===== config.mk =====
export PLATFORM = ihp-sg13g2
export DESIGN_NAME = sram_arbiter
export DESIGN_NICKNAME = d
export VERILOG_FILES = /design/src/rtl/sram_arbiter_pkg.sv /design/src/rtl/sram_arbiter_rr_pick3.sv /design/src/rtl/sram_arbiter.sv
export SDC_FILE = /design/constraint.sdc
export NUM_CORES = 1
export LEC_CHECK = 0
export BUFFER_PORTS_ARGS = -buffer_cell sg13g2_buf_2
export CORE_MARGIN = 20
export CORE_UTILIZATION = 34
export CTS_BUF_LIST = sg13g2_buf_8
export DETAILED_ROUTE_END_ITERATION = 12
export PLACE_DENSITY_LB_ADDON = 0.3
export SLEW_MARGIN = 40
export SYNTH_ARGS = -nofsm -noshare
export SYNTH_HDL_FRONTEND = slang
export SYNTH_SLANG_ARGS = --single-unit

===== constraint.sdc =====
create_clock -name clk -period 1 [get_ports clk]
set_input_delay 0.2 -clock clk [delete_from_list [all_inputs] [get_ports clk]]
set_output_delay 0.2 -clock clk [all_outputs]
set_load 0.03 [all_outputs]

===== src/rtl/sram_arbiter_pkg.sv =====
// Shared definitions for the SRAM arbiter and the DMA requesters that use it.
package sram_arbiter_pkg;

  localparam logic [1:0] MEM_OP_NONE  = 2'b00;
  localparam logic [1:0] MEM_OP_READ  = 2'b01;
  localparam logic [1:0] MEM_OP_WRITE = 2'b11;

  localparam logic [1:0] REQ_WB    = 2'd0;
  localparam logic [1:0] REQ_MMUL  = 2'd1;
  localparam logic [1:0] REQ_MCONV = 2'd2;

  localparam int NUM_REQ = 3;

  typedef enum logic [1:0] {
    ST_IDLE    = 2'd0,
    ST_ISSUE   = 2'd1,
    ST_CAPTURE = 2'd2,
    ST_DONE    = 2'd3
  } state_e;

  // Next requester index, wrapping 2 -> 0.
  function automatic logic [1:0] rr_next(input logic [1:0] idx);
    return (idx >= 2'd2) ? 2'd0 : idx + 2'd1;
  endfunction

  // Only 01 and 11 request service; 10 is treated like 00.
  function automatic logic op_active(input logic [1:0] op);
    return (op == MEM_OP_READ) || (op == MEM_OP_WRITE);
  endfunction

  function automatic logic [2:0] onehot3(input logic [1:0] idx);
    logic [2:0] r;
    case (idx)
      2'd0:    r = 3'b001;
      2'd1:    r = 3'b010;
      2'd2:    r = 3'b100;
      default: r = 3'b000;
    endcase
    return r;
  endfunction

endpackage


===== src/rtl/sram_arbiter_rr_pick3.sv =====
// Combinational 3-way round-robin picker: scans upward from last+1 with wrap.
module rr_pick3
  import sram_arbiter_pkg::*;
(
  input  logic [2:0] req,
  input  logic [2:0] mask,
  input  logic [1:0] last,
  output logic [1:0] winner,
  output logic       valid
);

  logic [2:0] elig;
  logic [1:0] idx;

  assign elig = req & ~mask;

  // First eligible requester after the previous winner wins.
  always_comb begin
    winner = 2'd0;
    valid  = 1'b0;
    idx    = rr_next(last);
    for (int i = 0; i < NUM_REQ; i++) begin
      if (!valid && elig[idx]) begin
        winner = idx;
        valid  = 1'b1;
      end
      idx = rr_next(idx);
    end
  end

endmodule


===== src/rtl/sram_arbiter.sv =====
// Arbitrates three requesters onto a single-port RAM256 with 1-cycle read.
//
// state      | meaning
// -----------+----------------------------------------------------------
// ST_IDLE    | pick a round-robin winner and latch its request
// ST_ISSUE   | drive the RAM strobe, address, byte enables and data
// ST_CAPTURE | RAM output valid; register it into rdata for reads
// ST_DONE    | one-cycle done pulse to the winner, rdata valid
module sram_arbiter
  import sram_arbiter_pkg::*;
#(
  parameter int AWIDTH = 8
) (
  input  logic                  clk,
  input  logic                  reset,
  input  logic [5:0]            req_op,
  input  logic [3*AWIDTH-1:0]   req_addr,
  input  logic [95:0]           req_wdata,
  input  logic [11:0]           req_sel,
  output logic [2:0]            done,
  output logic [31:0]           rdata,
  output logic [2:0]            grant,
  output logic                  busy,
  output logic                  sram_en,
  output logic [3:0]            sram_we,
  output logic [AWIDTH-1:0]     sram_addr,
  output logic [31:0]           sram_data_i,
  input  logic [31:0]           sram_data_o
);

  logic [1:0]        op_a    [NUM_REQ];
  logic [AWIDTH-1:0] addr_a  [NUM_REQ];
  logic [31:0]       wdata_a [NUM_REQ];
  logic [3:0]        sel_a   [NUM_REQ];
  logic [2:0]        req_vec;

  for (genvar g = 0; g < NUM_REQ; g++) begin : g_unpack
    assign op_a[g]    = req_op[2*g +: 2];
    assign addr_a[g]  = req_addr[g*AWIDTH +: AWIDTH];
    assign wdata_a[g] = req_wdata[32*g +: 32];
    assign sel_a[g]   = req_sel[4*g +: 4];
    assign req_vec[g] = op_active(op_a[g]);
  end

  state_e            state_q, state_d;
  logic [1:0]        win_q, win_d;
  logic [1:0]        last_q, last_d;
  logic [2:0]        mask_q, mask_d;
  logic [1:0]        op_q, op_d;
  logic [AWIDTH-1:0] addr_q, addr_d;
  logic [31:0]       wdata_q, wdata_d;
  logic [3:0]        sel_q, sel_d;
  logic [31:0]       rdata_q, rdata_d;

  logic [1:0]        pick_win;
  logic              pick_valid;

  rr_pick3 u_pick (
    .req    (req_vec),
    .mask   (mask_q),
    .last   (last_q),
    .winner (pick_win),
    .valid  (pick_valid)
  );

  // State and latched-request registers; last_q resets to 2 so requester 0 goes first.
  always_ff @(posedge clk or negedge reset) begin
    if (!reset) begin
      state_q <= ST_IDLE;
      win_q   <= 2'd0;
      last_q  <= REQ_MCONV;
      mask_q  <= 3'b000;
      op_q    <= MEM_OP_NONE;
      addr_q  <= '0;
      wdata_q <= 32'h0;
      sel_q   <= 4'h0;
      rdata_q <= 32'h0;
    end else begin
      state_q <= state_d;
      win_q   <= win_d;
      last_q  <= last_d;
      mask_q  <= mask_d;
      op_q    <= op_d;
      addr_q  <= addr_d;
      wdata_q <= wdata_d;
      sel_q   <= sel_d;
      rdata_q <= rdata_d;
    end
  end

  // Next state; the mask only lives for the IDLE cycle right after DONE.
  always_comb begin
    state_d = state_q;
    win_d   = win_q;
    last_d  = last_q;
    mask_d  = 3'b000;
    op_d    = op_q;
    addr_d  = addr_q;
    wdata_d = wdata_q;
    sel_d   = sel_q;
    rdata_d = rdata_q;
    case (state_q)
      ST_IDLE: begin
        if (pick_valid) begin
          state_d = ST_ISSUE;
          win_d   = pick_win;
          last_d  = pick_win;
          op_d    = op_a[pick_win];
          addr_d  = addr_a[pick_win];
          wdata_d = wdata_a[pick_win];
          sel_d   = sel_a[pick_win];
        end
      end
      ST_ISSUE:   state_d = ST_CAPTURE;
      ST_CAPTURE: begin
        state_d = ST_DONE;
        if (op_q == MEM_OP_READ) rdata_d = sram_data_o;
      end
      ST_DONE: begin
        state_d = ST_IDLE;
        mask_d  = onehot3(win_q);
      end
      default: state_d = ST_IDLE;
    endcase
  end

  // Outputs decoded from the current state; RAM pins are quiet outside ISSUE.
  always_comb begin
    busy        = (state_q != ST_IDLE);
    grant       = busy ? onehot3(win_q) : 3'b000;
    done        = (state_q == ST_DONE) ? onehot3(win_q) : 3'b000;
    sram_en     = (state_q == ST_ISSUE);
    sram_we     = (sram_en && op_q == MEM_OP_WRITE) ? sel_q : 4'h0;
    sram_addr   = sram_en ? addr_q : '0;
    sram_data_i = sram_en ? wdata_q : 32'h0;
    rdata       = rdata_q;
  end

endmodule


==> out/qor.yml, run 1 <==
hold_viol: 0
clock_latency_ps: 230
core_mm2: 0.0269
whs_ps: 159
antenna_cells: 0
synth_seq_area_share_pct: 44.9
post_dp_cell_area_mm2: 0.0130
rsz0062_at_grt: "yes"
ys_seq_elements: 86
wl_metal3_mm: 14.6
dieArea_mm2: 0.0425
drv_slew: 0
die_y_um: 206
path_clk_slew_ps: 30
fin_crit_ps: 1210
num_vias: 5593
antenna_found_initial: 0
cp_max_fo: 4
drive_above_1_share_pct: 44.4
ys_warn_count: 1
fin_util_pct: 57.0
fin_skew_ps: 6.20
status: "finished with violations"
grtUsagemetal3_pct: 16.3
gp_congestion: 0.603
yosys-top-cells-count: "139 x a21oi_1, 90 x and2_1, 86 x dfrbpq_1"
use_metal4_pct: 0.0952
wl_per_cell_um: 30.6
p_leak_nw: 891
syn_inst: 587
hold_path.class: "in2reg"
grt_pass1_wl_mm: 43.9
ys_types: 25
grt_pass1_vias: 6040
path_class: "reg2out"
num_rows: 43
synthFlopType: "dfrbpq_1"
fmax_mhz: 825
drt_first_pass_iters: 4
grt_busiest_layer: "Metal2"
timing.slew.headroom_pct: 92.3
grt.total_usage_pct: 9.26
grt_max_degree: 17
final_cells: 984
fin_crit_sh_pct: 121
wl_metal2_mm: 15.0
h-tree-depth: 4
clockBufferDepth: 2
use_metal2_pct: 21.1
yosysTopAreaCellShare_pct: 44.9
syn_to_final_growth_pct: 63.7
taps: 0
die_width_um: 206
clkSinkCount: 86
crit_path_end_kind: "primary output"
worstPathRequired_ps: 800
start_util_pct: 34.8
power_density_mw_per_mm2: 1420
arrival_ps: 1010
yosysMostFrequentCell: "a21oi_1"
boundaryPins: 256
drv_fanout: 1
worst_slack_ps: -211
ant_nets: 0
drcViolationCount: 0
tightest_slew_ps: 194
crit_path_start_kind: "flip-flop"
final_nets: 1148
fill_cells: 1445
vias_per_cell: 5.68
dp_cells: 925
synth.avg_cell_area_um2: 16.0
syn_area_mm2: 0.00938
netlist_top_cells_area: "dfrbpq_1 45%, a21oi_1 13%, and2_1 8.7%"
setup_violations: 131
overflow: 0
wirelength_mm: 30.1
cts-buffers-inserted: 17
wl_metal4_um: 506
maxCapViolations: 0
cts_tree: "built"
synth_nets: 759
place.port_buffers: 255
synth_top_cell_by_area: "dfrbpq_1"
violations: "max-fanout violations, negative setup slack"
ir_drop_mv: 28.6
final_area_mm2: 0.0153
cts-root-buf: "buf_8"
drt_iter0_markers: 328
dp_hpwl_mm: 24.0
final.setup.tns_ps: -13540
final cells by class:
cell class | count | area [um2] | area share (%)
clock buffers | 17 | 401 | 2.61
clock inverters | 10 | 54.4 | 0.355
multi-input cells | 385 | 4240 | 27.6
repair buffers | 436 | 6160 | 40.1
flip-flops and latches | 86 | 4220 | 27.5
inverters | 50 | 274 | 1.79
where the power goes:
part | switching (mW) | internal [mW]
Clock | 0.943 | 1.27
Sequential | 0.531 | 6.95
Combinational | 5.48 | 6.64
final timing paths:
path                               start           to  slack, ps  cells after the start
setup / recovery              state_q[0]   sram_we[0]       -210                      5
hold / removal             req_wdata[82]  wdata_q[18]        160                      3
setup reg to reg              state_q[0]    rdata[26]       -130                      8
hold reg to reg              wdata_q[12]  wdata_q[12]        290                      2
max in group asynchronous          reset    rdata[24]        380                      3
min in group asynchronous          reset   wdata_q[7]        360                      2
kinds of logic (layout without fill, tap and decap cells):
group	count (synthesis)	after routing	synth area share, %
AO/OA/AOI/OAI	233	233	26.1
multiplexers	32	32	6.19
flip-flops	86	86	44.9
buffers and inverters	116	513	11.1
AND/OR/NAND/NOR	120	120	11.7
cells in the final DEF (no fill, tap or decap):
| cell | n |
|---|---|
| a21o_1 | 2 |
| a21o_2 | 1 |
| nand2b_2 | 3 |
| a21oi_2 | 4 |
| a22oi_1 | 45 |
| o21ai_1 | 1 |
| buf_2 | 234 |
| nand2_1 | 2 |
| nor2_2 | 5 |
| buf_8 | 143 |
| and2_1 | 79 |
| nor2b_2 | 3 |
| mux2_1 | 32 |
| a221oi_1 | 45 |
| dfrbpq_1 | 82 |
| buf_16 | 12 |
| and2_2 | 12 |
| nand3_1 | 2 |
| buf_1 | 56 |
| nor2_1 | 2 |
| nand3b_1 | 3 |
| and3_2 | 1 |
| a21oi_1 | 135 |
| buf_4 | 8 |
| inv_1 | 59 |
| nand2_2 | 3 |
| dfrbpq_2 | 4 |
| nor3_2 | 3 |
| inv_2 | 1 |
| nand2b_1 | 2 |
per-stage QoR:
| step | setup slack (ps) | total power [mW] |
|---|---|---|
| after floorplan | -25.2 | 12.6 |
| after global placement | -217 | 16.5 |
| after detailed placement | -266 | 16.5 |
| after CTS | -213 | 21.2 |
| after global routing | -270 | 22.8 |
| final | -211 | 21.8 |
routing by layer:
layer   up-vias  share of wire (%)
Metal3       78                 49
Metal4        0                1.7
Metal1     2956                  -
Metal5        -                  0
Metal2     2559                 50
worst max-delay path, cell delays in order (launching register included):
cell and delay, ps:
dfrbpq_2 180, nor2b_2 120, buf_2 90, and3_2 170
and2_2 140, buf_8 80
sequential cells by signal, indices dropped and copies added (netlist names), 2 cells and up:
register  cells
addr_q        8
mask_q        3
op_q          2
rdata        32
sel_q         4
state_q       2
wdata_q      32
win_q         2
what timing repair did:
| action | CTS | global route |
|---|---|---|
| pin swaps | 52 | 36 |
| setup buffers | 28 | 6 |
| endpoints found under the setup margin | 121 | 134 |
| hold buffers | 0 | 0 |
| gates resized for setup | 177 | 45 |
| cloned | 0 | 0 |
Note: power is estimated with default switching activity, not from simulation.
==> run 2, diff against run 1 <==
Settings changed: ABC_AREA set to 1, SKIP_LAST_GASP set to 1.
==> run 2 against run 1 <==
  * The flow still finishes with violations (max-fanout violations, negative setup slack)
  * Global-route usage shrank 0.64 points
  * Non-clock buffer count shrank 28
  * Combinational power up 22%
  * Flip-flop and latch count unchanged
  * Die area down 0.16%
  * Clock skew down 2.8 ps
  * Via count is 4.7% lower
  * Cell area is 1.8% lower
  * Count of clock-buffer cells in the layout unchanged
  * Fmax is 14% lower
  * Wire length down 8.3%
  * Synthesized area is 0.19% lower
  * Critical path type is now reg2reg
  * Highest routed layer is now Metal5
==> out/qor.yml, run 2 <==
final_nets: 1187
syn_inst: 632
core_mm2: 0.0269
grt_pass1_vias: 5785
postCtsHoldBufs: 0
path_class: "reg2reg"
ys_seq_elements: 86
wl_per_cell_um: 27.0
violations: "max-fanout violations, negative setup slack"
netlist_top_cells_area: "dfrbpq_1 45%, nand3_1 9.6%, a21oi_1 8.8%"
rsz0062_at_grt: "yes"
synth.avg_cell_area_um2: 14.8
path_clk_slew_ps: 30
clockBufferDepth: 2
synthFlopType: "dfrbpq_1"
cp_max_fo: 4
yosys-top-cells-count: "101 x inv_1, 99 x nand3_1, 91 x a21oi_1"
final_cells: 1023
pre_cts_slack_ps: -413
top_layer: "Metal5"
boundaryPins: 256
setup_violations: 129
wl_metal2_mm: 13.7
fill_cells: 1502
clock_latency_ps: 230
ys_types: 24
yosysTopAreaCellShare_pct: 45.0
grt.total_usage_pct: 8.62
dieArea_mm2: 0.0424
h-tree-depth: 4
antenna_cells: 0
clkSinkCount: 86
hold_viol: 0
overflow: 0
yosysMostFrequentCell: "inv_1"
die_y_um: 206
syn_area_mm2: 0.00936
worst_slack_ps: -415
cts-buffers-inserted: 17
crit_path_end_kind: "flip-flop"
final_common_cell: "buf_2"
drv_slew: 0
maxCapViolations: 0
hold_path.class: "in2reg"
taps: 0
fin_skew_ps: 3.39
grt_max_degree: 17
power_density_mw_per_mm2: 1630
timing.slew.headroom_pct: 91.3
status: "finished with violations"
synth_seq_area_share_pct: 45.0
p_leak_nw: 891
total_power_mw: 24.5
cts-root-buf: "buf_8"
drv_fanout: 1
wl_metal4_um: 518
place.port_buffers: 255
crit_path_start_kind: "flip-flop"
fin_crit_sh_pct: 141
num_vias: 5330
grt_pass1_wl_mm: 40.5
drive_above_1_share_pct: 48.7
ys_warn_count: 1
drcViolationCount: 0
tightest_slew_ps: 217
gp_congestion: 0.616
worstPathRequired_ps: 1110
synth_nets: 804
die_width_um: 206
post_dp_cell_area_mm2: 0.0128
arrival_ps: 1520
dp_hpwl_mm: 22.2
ir_drop_mv: 27.3
fmax_mhz: 707
start_util_pct: 34.8
drt_first_pass_iters: 4
fin_crit_ps: 1410
syn_to_final_growth_pct: 61.0
vias_per_cell: 5.21
antenna_found_initial: 0
synth_top_cell_by_area: "dfrbpq_1"
final_area_mm2: 0.0151
wl_metal3_mm: 13.4
num_rows: 43
wirelength_mm: 27.6
cts_tree: "built"
ant_nets: 0
layout_common_cells: "226 x buf_2, 115 x buf_8, 105 x inv_1"
drt_iter0_markers: 241
dp_cells: 964
## run 2: where the power goes
group / internal [mW] / switching, mW
sequential: 7.01 / 0.562
clock: 1.27 / 0.945
combinational: 8.08 / 6.67
## run 2: kinds of logic after synthesis
logic type             share of synthesized area, %
AO/OA/AOI/OAI                                  9.06
AND/OR/NAND/NOR                                26.2
flip-flops                                     45.0
multiplexers                                   6.21
buffers and inverters                          13.5
## run 2: per-layer routing
metal   up-vias  global-route usage, %
Metal4        2                      0
Metal3      113                   15.0
Metal2     2351                   19.9
Metal5        -                      0
Metal1     2864                      -
## run 2: timing repair
item / CTS / global route
setup endpoints to repair: 125 / 131
pin swaps: 33 / 27
resized for setup: 161 / 42
setup buffers: 29 / 10
## run 2: worst paths after layout
| check | depth (start not counted) | slack, ps | from | end |
|---|---|---|---|---|
| max in group asynchronous | 3 | 430 | reset | wdata_q[9] |
| hold reg to reg | 1 | 300 | op_q[0] | op_q[0] |
| setup / recovery | 14 | -410 | last_q[1] | sel_q[0] |
| hold / removal | 2 | 170 | sram_data_o[14] | rdata[14] |
| min in group asynchronous | 1 | 280 | reset | sel_q[1] |
| setup reg to reg | 14 | -410 | last_q[1] | sel_q[0] |
## run 2: layout make-up
type | instances | area, um2 | area share (%)
inverter | 104 | 601 | 3.99
timing repair buffer | 408 | 5600 | 37.2
multi-input combinational | 398 | 4190 | 27.8
sequential | 86 | 4220 | 28.0
clock buffer | 17 | 401 | 2.66
clock inverter | 10 | 54.4 | 0.361
## run 2: critical path, cell delays in order, from the launching register on
cell and delay, ps:
dfrbpq_2 220, inv_4 40, nor2_2 90, nand3_1 130
nand2_2 70, nor2_2 40, nand3_1 50, buf_4 110
nand2_2 90, buf_1 110, buf_1 90, buf_8 80
nand2_2 30, nand3_1 70, a21oi_1 70
## run 2: per-stage QoR
stage	TNS, ps	hold WS [ps]	util [%]
2_1_floorplan	-9910	266	-
3_3_place_gp	-18280	279	47.6
3_5_place_dp	-18910	277	47.6
4_1_cts	-24360	147	54.8
5_1_grt	-41070	141	56.0
6_report	-29680	166	56.0
